$ cat config.mk
export PLATFORM = ihp-sg13g2
export DESIGN_NAME = inst_fetch_queue
export DESIGN_NICKNAME = d
export VERILOG_FILES = /design/src/rtl/inst_fetch_queue.sv
export SDC_FILE = /design/constraint.sdc
export NUM_CORES = 1
export LEC_CHECK = 0
export BUFFER_PORTS_ARGS = -buffer_cell sg13g2_buf_1
export CAP_MARGIN = 20
export CORE_MARGIN = 30
export CORE_UTILIZATION = 40
export DETAILED_ROUTE_END_ITERATION = 8
export PLACE_DENSITY_LB_ADDON = 0.08
export SLEW_MARGIN = 40
export SYNTH_ARGS = -nofsm -noshare
export SYNTH_HDL_FRONTEND = slang
export SYNTH_SLANG_ARGS = --single-unit
$ cat constraint.sdc
create_clock -name clk -period 2.4 [get_ports clk]
set_clock_uncertainty 0.1 [all_clocks]
set_input_delay 0.6 -clock clk [delete_from_list [all_inputs] [get_ports clk]]
set_output_delay 0.6 -clock clk [all_outputs]
set_load 0.01 [all_outputs]
$ cat src/rtl/inst_fetch_queue.sv
`default_nettype none
// ============================================================================
// Module   : inst_fetch_queue
// Brief    : IF->ID instruction FIFO carrying {pc, inst}, flushable on taken
//            branch. Optional empty-queue bypass: INST_FETCH_QUEUE_BYPASS_EN.
// Revision : 1.0 - initial release
// ============================================================================
module inst_fetch_queue #(
  parameter int          DEPTH    = 4,
  parameter int          PTR_W    = 2,
  parameter logic [31:0] NOP_INST = 32'h00000013
) (
  input  logic             clk,
  input  logic             reset,
  input  logic             in_valid,
  input  logic [31:0]      in_pc,
  input  logic [31:0]      in_inst,
  output logic             in_ready,
  input  logic             flush,
  output logic             out_valid,
  output logic [31:0]      out_pc,
  output logic [31:0]      out_inst,
  input  logic             out_ready,
  output logic [PTR_W:0]   count,
  output logic             misaligned
);

  localparam logic [PTR_W:0]   c_full    = (PTR_W+1)'(DEPTH);
  localparam logic [PTR_W-1:0] c_ptr_one = PTR_W'(1);

  logic [31:0]      r_mem_pc   [DEPTH];
  logic [31:0]      r_mem_inst [DEPTH];
  logic [PTR_W-1:0] r_wr_ptr;
  logic [PTR_W-1:0] r_rd_ptr;
  logic [PTR_W:0]   r_count;
  logic             r_misaligned;

  logic w_stored_valid;
  logic w_push;
  logic w_pop;
  logic w_accept;

  assign w_stored_valid = (r_count != '0);
  assign in_ready       = (r_count != c_full);
  assign count          = r_count;
  assign misaligned     = r_misaligned;

`ifdef INST_FETCH_QUEUE_BYPASS_EN
  logic w_bypass;
  logic w_bypass_take;

  // Empty queue forwards the fetched word straight through to ID.
  assign w_bypass      = !w_stored_valid && in_valid && !flush;
  assign w_bypass_take = w_bypass && out_ready;
  assign w_push        = in_valid && in_ready && !flush && !w_bypass_take;
  assign w_pop         = w_stored_valid && out_ready && !flush;
  assign w_accept      = w_push || w_bypass_take;

  always_comb begin
    out_valid = 1'b0;
    out_pc    = '0;
    out_inst  = NOP_INST;
    if (w_stored_valid) begin
      out_valid = 1'b1;
      out_pc    = r_mem_pc[r_rd_ptr];
      out_inst  = r_mem_inst[r_rd_ptr];
    end else if (w_bypass) begin
      out_valid = 1'b1;
      out_pc    = in_pc;
      out_inst  = in_inst;
    end
  end
`else
  assign w_push   = in_valid && in_ready && !flush;
  assign w_pop    = w_stored_valid && out_ready && !flush;
  assign w_accept = w_push;

  always_comb begin
    out_valid = 1'b0;
    out_pc    = '0;
    out_inst  = NOP_INST;
    if (w_stored_valid) begin
      out_valid = 1'b1;
      out_pc    = r_mem_pc[r_rd_ptr];
      out_inst  = r_mem_inst[r_rd_ptr];
    end
  end
`endif

  // Storage is deliberately left out of reset.
  always_ff @(posedge clk) begin
    if (w_push) begin
      r_mem_pc[r_wr_ptr]   <= in_pc;
      r_mem_inst[r_wr_ptr] <= in_inst;
    end
  end

  always_ff @(posedge clk or posedge reset) begin
    if (reset) begin
      r_wr_ptr     <= '0;
      r_rd_ptr     <= '0;
      r_count      <= '0;
      r_misaligned <= 1'b0;
    end else begin
      if (w_accept && (in_pc[1:0] != 2'b00)) begin
        r_misaligned <= 1'b1;
      end
      if (flush) begin
        r_wr_ptr <= '0;
        r_rd_ptr <= '0;
        r_count  <= '0;
      end else begin
        if (w_push) begin
          r_wr_ptr <= r_wr_ptr + c_ptr_one;
        end
        if (w_pop) begin
          r_rd_ptr <= r_rd_ptr + c_ptr_one;
        end
        case ({w_push, w_pop})
          2'b10:   r_count <= r_count + 1'b1;
          2'b01:   r_count <= r_count - 1'b1;
          default: r_count <= r_count;
        endcase
      end
    end
  end

endmodule
`default_nettype wire
# [Yosys cells after proc, flatten, opt, wreduce, memory -nomap -nowiden]
# Memory sizes are Yosys's and may differ from the RTL's.
# Index checks and enable logic that the tools add are counted.
[classes] addsub=4 mul=0 n_div=0 magnitude_cmp=0 n_eq_ne=3 n_shift=0 n_mux=11 bitwise=0 reduce_logical=11
[op_table] operator="32-bit 2-to-1 mux" count=2
[op_table] operator="2-bit 2-to-1 mux" count=4
[op_table] operator="3-bit case mux with 2 select lines" count=1
[op_table] operator="2-bit nonzero test" count=3
[op_table] operator="3-bit nonzero test" count=2
[op_table] operator="1-bit logical AND" count=5
[op_table] operator="2-bit by 1-bit adder with 2-bit output, second input constant" count=2
[op_table] operator="3-bit by 1-bit adder with 3-bit output, second input constant" count=1
[op_table] operator="1-bit 2-to-1 mux" count=3
[op_table] operator="3-bit 2-to-1 mux" count=1
[op_table] operator="3-bit inequality test, second input constant" count=1
[op_table] operator="3-bit by 1-bit subtractor with 3-bit output, second input constant" count=1
[op_table] operator="2-bit by 1-bit equality test with 1-bit output, second input constant" count=1
[op_table] operator="2-bit equality test, second input constant" count=1
[op_table] operator="1-bit zero test" count=1
[totals] reg_bits=8 latchBits=0 ram_bits=256 romBits=0 inputBits=69 output_inout_bits=70 elab_cells=35 mem_count=2
[mem_list] memory="r_mem_inst" words=4 width=32 read_ports=1 rd_clocked_by_memory_dff=0 write_ports=1 line="32" text="logic [31:0] r_mem_inst [DEPTH];"
[mem_list] memory="r_mem_pc" words=4 width=32 read_ports=1 rd_clocked_by_memory_dff=0 write_ports=1 line="31" text="logic [31:0] r_mem_pc [DEPTH];"

# [Logic depth before layout (Yosys ltp)]
# Gate-level depths: netlist (run 1).
[logic_depth] ltp_word=6 ltp_mapped=9 mapped_depth_nobuf=5

# [Least setup slack after synthesis (run 1)]
# Ideal clock, no wire load.
[synth_timing] path_type="reg2out" startpoint="register r_rd_ptr[0]" endpoint="output port out_pc[26]" arrival_time_ps=922 required_ps=1700 path_slack_ps=778 stages_incl_launch_ff=6 n_path_buf=3 path_cell_list="dfrbpq_1 > buf_1 > buf_4 > buf_2 > mux4_1 > and2_1"
[synth_via] elab_chain_len=2
[synth_rtl] element="start: declaration" line="34" text="logic [PTR_W-1:0] r_rd_ptr;"
[synth_rtl] element="start signal: assignment" line="117" text="r_rd_ptr <= r_rd_ptr + c_ptr_one;"
[synth_rtl] element="memory read 4 x 32 bit"
[synth_rtl] element="32-bit 2-to-1 mux" line="82" text="if (w_stored_valid) begin"
[synth_rtl] element="end: declaration" line="21" text="output logic [31:0] out_pc,"
# No other way between the ends.

# [Worst setup path in the final report (run 1)]
[layout_timing] startpoint="register r_rd_ptr[0]" endpoint="output port out_inst[23]"
[layout_via] elab_chain_len=2
[layout_rtl] element="memory read 4 x 32 bit"
[layout_rtl] element="32-bit 2-to-1 mux" line="82"
[layout_rtl] element="end: declaration" line="22" text="output logic [31:0] out_inst,"
# No other way between the ends.

==> results of run 1 <==
## synth_stat cells, types with 4 or more instances
master | count | share of area (%)
dfrbpq_1 | 264 | 58
mux2_1 | 252 | 20
mux4_1 | 64 | 11
and2_1 | 62 | 2.5
buf_8 | 16 | 1.7
buf_1 | 15 | 0.49
buf_16 | 15 | 3.0
nor2_1 | 7 | 0.23
buf_4 | 6 | 0.39
buf_2 | 5 | 0.20
inv_1 | 5 | 0.12
mux2_2 | 5 | 0.45
nor2b_1 | 5 | 0.20
or2_1 | 4 | 0.16
## cells in the final DEF, fill, tap and decap left out, types with 4 or more instances in the layout
| master | instances |
|---|---|
| tiehi | 256 |
| nor2_1 | 7 |
| nor2b_1 | 5 |
| buf_16 | 40 |
| mux4_1 | 64 |
| buf_8 | 13 |
| buf_1 | 192 |
| inv_1 | 4 |
| and2_1 | 62 |
| buf_2 | 22 |
| dfrbpq_1 | 264 |
| mux2_2 | 5 |
| mux2_1 | 252 |
| or2_1 | 4 |
## routing by layer
metal   track usage [%]  vias up
Metal5                0        -
Metal4                0        0
Metal3             10.3       16
Metal2             13.6     2903
Metal1                -     3706
## cell families after synthesis
| family | count (synthesis) | share of synthesized area, % |
|---|---|---|
| other cells | 1 | 0.0324 |
| buf+inv | 62 | 5.92 |
| compound gates | 7 | 0.332 |
| simple gates | 96 | 4.04 |
| xor+xnor | 3 | 0.194 |
| flops | 264 | 57.7 |
| mux | 321 | 31.7 |
## stage by stage
step / instance area [um^2] / power [mW] / utilization [%]
6_report: 26700 / 13.5 / 48.3
5_1_grt: 26700 / 14.0 / 48.3
4_1_cts: 26700 / 13.6 / 48.3
3_5_place_dp: 24700 / 9.55 / 44.6
3_3_place_gp: 24700 / 9.53 / 44.6
2_1_floorplan: 24300 / 9.13 / -
## sequential cells by signal, summed over array words and instances, names as in the netlist
signal	flops
count	3
misaligned	1
r_wr_ptr	2
r_rd_ptr	2
r_mem_pc	128
r_mem_inst	128
## what timing repair did
item,in CTS,in global routing
setup endpoints to repair,0,32
endpoints found under the hold margin,0,0
setup buffers,0,0
resized for setup,0,4
## worst min-delay path by stage
stage,slack [ns],startpoint,end
2_1_floorplan,0.20,r_mem_inst[2][0],r_mem_inst[2][0]
3_5_place_dp,0.21,r_mem_inst[0][2],r_mem_inst[0][2]
5_1_grt,0.22,r_mem_pc[1][8],r_mem_pc[1][8]
6_report,0.21,r_mem_inst[2][14],r_mem_inst[2][14]
4_1_cts,0.22,r_mem_inst[0][21],r_mem_inst[0][21]
3_3_place_gp,0.21,r_mem_inst[3][9],r_mem_inst[3][9]
## worst max-delay path: stages (launching register included)
cell,delay (ns)
dfrbpq_1,0.31
buf_1,0.35
mux4_1,0.31
and2_1,0.09
buf_1,0.10
## report_power, final
part,total (mW),switching [mW],internal (mW)
clock,4.03,1.35,2.69
combinational,1.49,0.493,1.00
sequential,7.97,0.399,7.57
## layout make-up
cell class,instances,area [um^2],share of cell area [%]
Sequential cell,264,12900,48.4
Clock buffer,49,2030,7.59
Multi-Input combinational cell,427,8130,30.4
Inverter,5,32.7,0.122
Timing Repair Buffer,221,1730,6.48
Tie cell,256,1860,6.95
==> results.tsv, run 1 <==
metric	value	unit
drv_fanout	0	
fin_crit	2.17	ns
finalSetupViolations	0	
fin_hold_ws	0.214	ns
min_path_type	flop to flop	
setup_slack	0.227	ns
vias_per_cell	5.42	
clk_pin_slew	0.03	ns
metal4_wirelength	88	um
cts.sinks	264	
final_layout_size_suffix_gt1_share	7.28	%
cts_tree	done	
yosys_most_used_dff	dfrbpq_1	
antenna_found_initial	0	
r2r-start	count[0]	
period_share	90.5	%
tightest_slew	0.437	ns
nets	1286	
path_class	flop to output pin	
grt_start_max_net_pins	9	
dieWidth	297	um
hold_violations	0	
synth.distinct_cells	31	
arrival	1.47	ns
fill_cells	3056	
finalMaxSlewViolations	0	
fp.coreArea	55300	um^2
ant_nets	0	
io_pins	139	
synthCells	754	
cts_hold_buffers	0	
die_area	88000	um^2
start_kind	flop	
clk_latency	0.30	ns
hpwl	30.3	mm
initialDrtViolationCount	216	
r2r_end	r_mem_inst[1][30]	
powerDensity	505	nW/um^2
vdd.ir_drop.worst	3.35	mV
num_rows	62	
wl_metal3	19.2	mm
overflow	0	
power_leakage	1960	nW
rsz0062_at_grt	false	
cap_violations	0	
outcome	completed	
fin_setup_tns	0	ns
endpoint_kind	output pin	
gp_congestion	0.515	
cts-htree-levels	3	
io_buffers	138	
drc	0	
highest_layer	Metal4	
grt_pass1_vias	7623	
grt_usage	5.90	%
post-place-cells	1173	
yosysSeqAreaShare	57.7	%
clockRootBuffer	buf_8	
fmax	460	MHz
final_cells	1222	
wl_metal2	20.8	mm
slew_headroom	82.6	%
die_h	297	um
reg2reg_setup_slack	0.53	ns
reg2reg_depth	7	
holdPathStages	1	
start_util	40.5	%
post_drt_wl_per_cell	32.8	um
wirelength	40.1	mm
cp-endpoint	out_inst[23]	
pre_cts_slack	0.331	ns
syn_area	22400	um^2
vias	6625	
ys_seq_elements	264	
area_delta_synth_final	19.3	%
drt_first_pass_iters	4	
cts_buffers	42	
grt_pass1_wl	59.1	mm
antenna-diode-count	0	
yosysWarnings	1	
avgSynthCellArea	29.7	um^2
path_max_fanout	6	
startpoint	r_rd_ptr[0]	
clock_path_buffers	3	
n_tap_cell	0	
worstPathRequired	1.70	ns
Power figures use the tool's default switching activity.
==> inputs of run 2 (changes only) <==
- REMOVE_ABC_BUFFERS: unset -> 1
==> results.tsv, run 2 (synthesis results as in run 1) <==
metric	value	unit	change
layout_commonest_cell	dfrbpq_1		
startpoint	r_rd_ptr[0]		
clockRootBuffer	buf_8		
clk_pin_slew	0.03	ns	about the same
postLayoutCoreUtil	48.4	%	+0.095 points
finalMaxSlewViolations	0		unchanged
tightest_slew	0.331	ns	-0.106 ns
path_cells	buf_4, buf_1, mux4_1, and2_1, buf_1		
crit_cells	5		+1
gp_congestion	0.513		-0.43%
die_h	297	um	unchanged
fin_hold_ws	0.208	ns	-0.00594 ns
fin_setup_tns	0	ns	unchanged
vias_per_cell	5.51		+1.6%
cts_buffers	42		unchanged
overflow	0		unchanged
post_drt_wl_per_cell	32.3	um	-1.5%
total_power	13.5	mW	+0.16%
power_leakage	1970	nW	+0.20%
powerDensity	505	nW/um^2	about the same
reg2reg_depth	6		-1
ant_nets	0		unchanged
nets	1287		+0.078%
endpoint_kind	output pin		
cp_num_buf_inv	3		+1
cts_tree	done		
pwr-share-clk	29.9	%	about the same
final_cell_mix	dfrbpq_1, tiehi, mux2_1		
start_kind	flop		
num_rows	62		unchanged
fmax	462	MHz	+0.48%
drt_first_pass_iters	4		unchanged
antenna_found_initial	0		unchanged
finalSetupViolations	0		unchanged
max_stage_delay	0.31	ns	-0.04 ns
grt_usage	5.95	%	+0.054 points
p_sw_share	16.7	%	+0.096 points
cts.sinks	264		unchanged
cap_violations	0		unchanged
worstPathRequired	1.70	ns	about the same
intPower	11.3	mW	about the same
slew_headroom	86.8	%	+4.2 points
drc	0		unchanged
drv_fanout	0		unchanged
grt_pass1_wl	60.2	mm	+1.8%
switchingPower	2.25	mW	+0.74%
io_pins	139		unchanged
fp.coreArea	55300	um^2	unchanged
fin_crit	2.16	ns	-0.0104 ns
arrival	1.46	ns	about the same
cp_top_family	buffers and inverters		
vias	6738		+1.7%
area_delta_synth_final	19.5	%	
dpl-instance-area	24700	um^2	+0.24%
wirelength	39.5	mm	-1.4%
r2r-start	count[0]		
path_class	flop to output pin		
min_path_type	flop to flop		
holdPathStages	1		unchanged
cts_setup_buffers	0		unchanged
rsz0062_at_grt	false		
clk_latency	0.31	ns	about the same
grt_pass1_vias	7964		+4.5%
stdcell_area	26800	um^2	+0.20%
pwr-share-comb	11.2	%	about the same
outcome	completed		
die_area	88000	um^2	unchanged
n_tap_cell	0		unchanged
hpwl	30.3	mm	about the same
seq_power_share	59.0	%	about the same
dieWidth	297	um	unchanged
critPathSlowestCell	buf_1		
critPathMostFrequentCell	buf_1		
path_max_fanout	8		+2
grt_start_max_net_pins	9		unchanged
antenna-diode-count	0		unchanged
vdd.ir_drop.worst	5.24	mV	+56%
reg2reg_setup_slack	0.66	ns	+0.13 ns
period_share	90.1	%	-0.43 points
io_buffers	138		unchanged
r2r_end	r_mem_inst[1][20]		
clock_path_buffers	3		unchanged
cp-endpoint	out_inst[20]		
cts-htree-levels	3		unchanged
final_layout_size_suffix_gt1_share	7.85	%	+0.57 points
start_util	40.5	%	unchanged
hold_violations	0		unchanged
initialDrtViolationCount	251		+16%
-- run 2: changes by cell type in the layout (fill, tap and decap cells not counted) --
cell and delta:
buf_4 +4, buf_1 -6, buf_2 +2, inv_2 +1
buf_8 +1, inv_4 -1
-- run 2: worst register-to-register path, stage by stage, from the launching register on --
cell,delay (ns)
dfrbpq_1,0.18
buf_1,0.13
nand2b_1,0.11
o21ai_1,0.26
or3_1,0.30
buf_1,0.32
mux2_1,0.23
-- run 2: how the worst min path moves through the flow --
| stage | from | to | slack [ns] |
|---|---|---|---|
| after floorplan | r_mem_inst[0][0] | r_mem_inst[0][0] | 0.20 |
| after global placement | misaligned | misaligned | 0.20 |
| after detailed placement | misaligned | misaligned | 0.21 |
| after CTS | misaligned | misaligned | 0.22 |
| after global routing | r_mem_pc[0][17] | r_mem_pc[0][17] | 0.22 |
| final | misaligned | misaligned | 0.21 |
-- run 2: metrics by stage --
step / instances / setup WS, ns
floorplan: 952 / -1.04
global placement: 1174 / 0.395
detailed placement: 1174 / 0.379
CTS: 1223 / 0.0132
global route: 1223 / 0.0759
finish: 1223 / 0.238
-- run 2: timing repair --
item,in CTS,in global routing
endpoints found under the setup margin,0,36
hold buffers,0,0
gates resized for setup,0,1
-- run 2: area by class of cell --
type                            count  area, um^2
Clock buffer                       49        2030
Fill cell                        3038       28600
Multi-Input combinational cell    427        8130
Timing Repair Buffer              222        1790
Sequential cell                   264       12900
Tie cell                          256        1860
Inverter                            5        29.0
-- run 2: power groups by stage --
stage | sequential (mW) | combinational [mW] | clock, mW
after floorplan | 7.90 | 1.24 | 0
after global placement | 8.03 | 1.51 | 0
after detailed placement | 8.04 | 1.52 | 0
after CTS | 7.99 | 1.54 | 4.09
after global routing | 8.08 | 1.67 | 4.26
final | 7.98 | 1.51 | 4.04
-- run 2: routing by layer --
layer	up-vias	global-route usage [%]	routed length, um
Metal4	0	0	92
Metal1	3717	-	-
Metal2	3006	14.1	21100
Metal5	-	0	0
Metal3	15	10.1	18300
==> inputs of run 3 (changes only) <==
- CELL_PAD_IN_SITES_DETAIL_PLACEMENT: unset -> 1
- CELL_PAD_IN_SITES_GLOBAL_PLACEMENT: unset -> 2
==> results.tsv, run 3 (synthesis results as in run 1) <==
metric	value	unit	change
outcome	completed		
r2r-start	count[2]		
min_to	r_mem_pc[1][27]		
drv_fanout	0		unchanged
hpwl	31.3	mm	+3.6%
die_area	88000	um^2	unchanged
dieWidth	297	um	unchanged
n_tap_cell	0		unchanged
period_share	89.8	%	-0.26 points
final_cell_mix	dfrbpq_1, tiehi, mux2_1		
fin_crit	2.16	ns	-0.00622 ns
vias_per_cell	5.53		+0.31%
clk_pin_slew	0.03	ns	about the same
layout_commonest_cell	dfrbpq_1		
area_delta_synth_final	19.7	%	
fmax	464	MHz	+0.29%
fin_setup_tns	0	ns	unchanged
finalMaxSlewViolations	0		unchanged
antenna_found_initial	0		unchanged
slew_headroom	79.8	%	-7.0 points
cts-htree-levels	3		unchanged
gp_congestion	0.505		-1.7%
grt_start_max_net_pins	9		unchanged
vdd.ir_drop.worst	5.67	mV	+8.2%
cts_resized	0		unchanged
num_rows	62		unchanged
endpoint_kind	output pin		
powerDensity	505	nW/um^2	-0.13%
metal4_wirelength	84	um	-8.7%
tightest_slew	0.506	ns	+0.174 ns
rsz0062_at_grt	false		
initialDrtViolationCount	147		-41%
die_h	297	um	unchanged
vias	6831		+1.4%
power_leakage	1870	nW	-4.8%
cap_violations	0		unchanged
holdPathStages	1		unchanged
reg2reg_setup_slack	0.51	ns	-0.15 ns
cts_tree	done		
post_drt_wl_per_cell	32.9	um	+1.9%
clockRootBuffer	buf_8		
cts_buffers	42		unchanged
grt_pass1_vias	8117		+1.9%
fill_cells	3346		+10%
path_max_fanout	7		-1
total_power	13.5	mW	about the same
path_class	flop to output pin		
wirelength	40.7	mm	+3.0%
postLayoutCoreUtil	48.5	%	+0.095 points
wl_metal3	18.8	mm	+2.5%
drc	0		unchanged
ant_nets	0		unchanged
io_buffers	138		unchanged
final_layout_size_suffix_gt1_share	7.77	%	-0.083 points
overflow	0		unchanged
hold_violations	0		unchanged
wl_metal2	21.8	mm	+3.4%
min_path_type	flop to flop		
start_util	40.5	%	unchanged
hp-start	r_mem_pc[1][27]		
cts.sinks	264		unchanged
clock_path_buffers	3		unchanged
cts_hold_buffers	0		unchanged
nets	1300		+1.0%
worstPathRequired	1.70	ns	about the same
clk_latency	0.30	ns	about the same
start_kind	flop		
r2r_end	r_mem_inst[1][1]		
grt_pass1_wl	61.5	mm	+2.2%
finalSetupViolations	0		unchanged
reg2reg_depth	5		-1
arrival	1.46	ns	about the same
grt_usage	6.05	%	+0.096 points
io_pins	139		unchanged
antenna-diode-count	0		unchanged
cts_setup_buffers	0		unchanged
fp.coreArea	55300	um^2	unchanged
drt_first_pass_iters	4		unchanged
-- run 3: worst max path at each step --
stage	startpoint	end	slack, ns
CTS	r_rd_ptr[0]	out_pc[4]	0.05
detailed placement	in_valid	r_mem_pc[3][22]	0.32
finish	r_rd_ptr[0]	out_pc[26]	0.24
global route	count[2]	out_inst[18]	0.06
global placement	in_valid	r_mem_pc[3][26]	0.37
floorplan	in_valid	r_mem_inst[2][0]	-1.04
-- run 3: per-stage QoR --
stage | worst slack (ns) | area (um^2) | std cells | hold slack (ns)
final | 0.244 | 26800 | 1236 | 0.215
after global placement | 0.367 | 24800 | 1187 | 0.208
after floorplan | -1.04 | 23000 | 952 | 0.199
after detailed placement | 0.316 | 24800 | 1187 | 0.209
after global routing | 0.0631 | 26800 | 1236 | 0.222
after CTS | 0.0544 | 26800 | 1236 | 0.219
-- run 3: area by class of cell --
cell class,count,area [um^2],area share [%]
flip-flops and latches,264,12900,48.2
multi-input cells,427,8130,30.3
clock buffers,49,2030,7.56
tie cells,256,1860,6.93
repair buffers,235,1840,6.86
inverters,5,29.0,0.108
-- run 3: critical path, cell delays in order, from the launching register on --
cell      delay [ns]
dfrbpq_1        0.19
buf_4           0.15
buf_1           0.31
mux4_1          0.33
and2_1          0.09
buf_1           0.09
-- run 3: routing by layer --
layer,track usage [%],share of wire (%),vias up
Metal1,-,-,3750
Metal2,14.4,54,3072
Metal3,10.2,46,9
Metal4,0,0.21,0
Metal5,0,0,-
-- run 3: where the power goes --
group | total [mW] | switching, mW | internal [mW]
registers | 7.98 | 0.402 | 7.57
logic | 1.52 | 0.514 | 1.01
clock network | 4.03 | 1.34 | 2.69
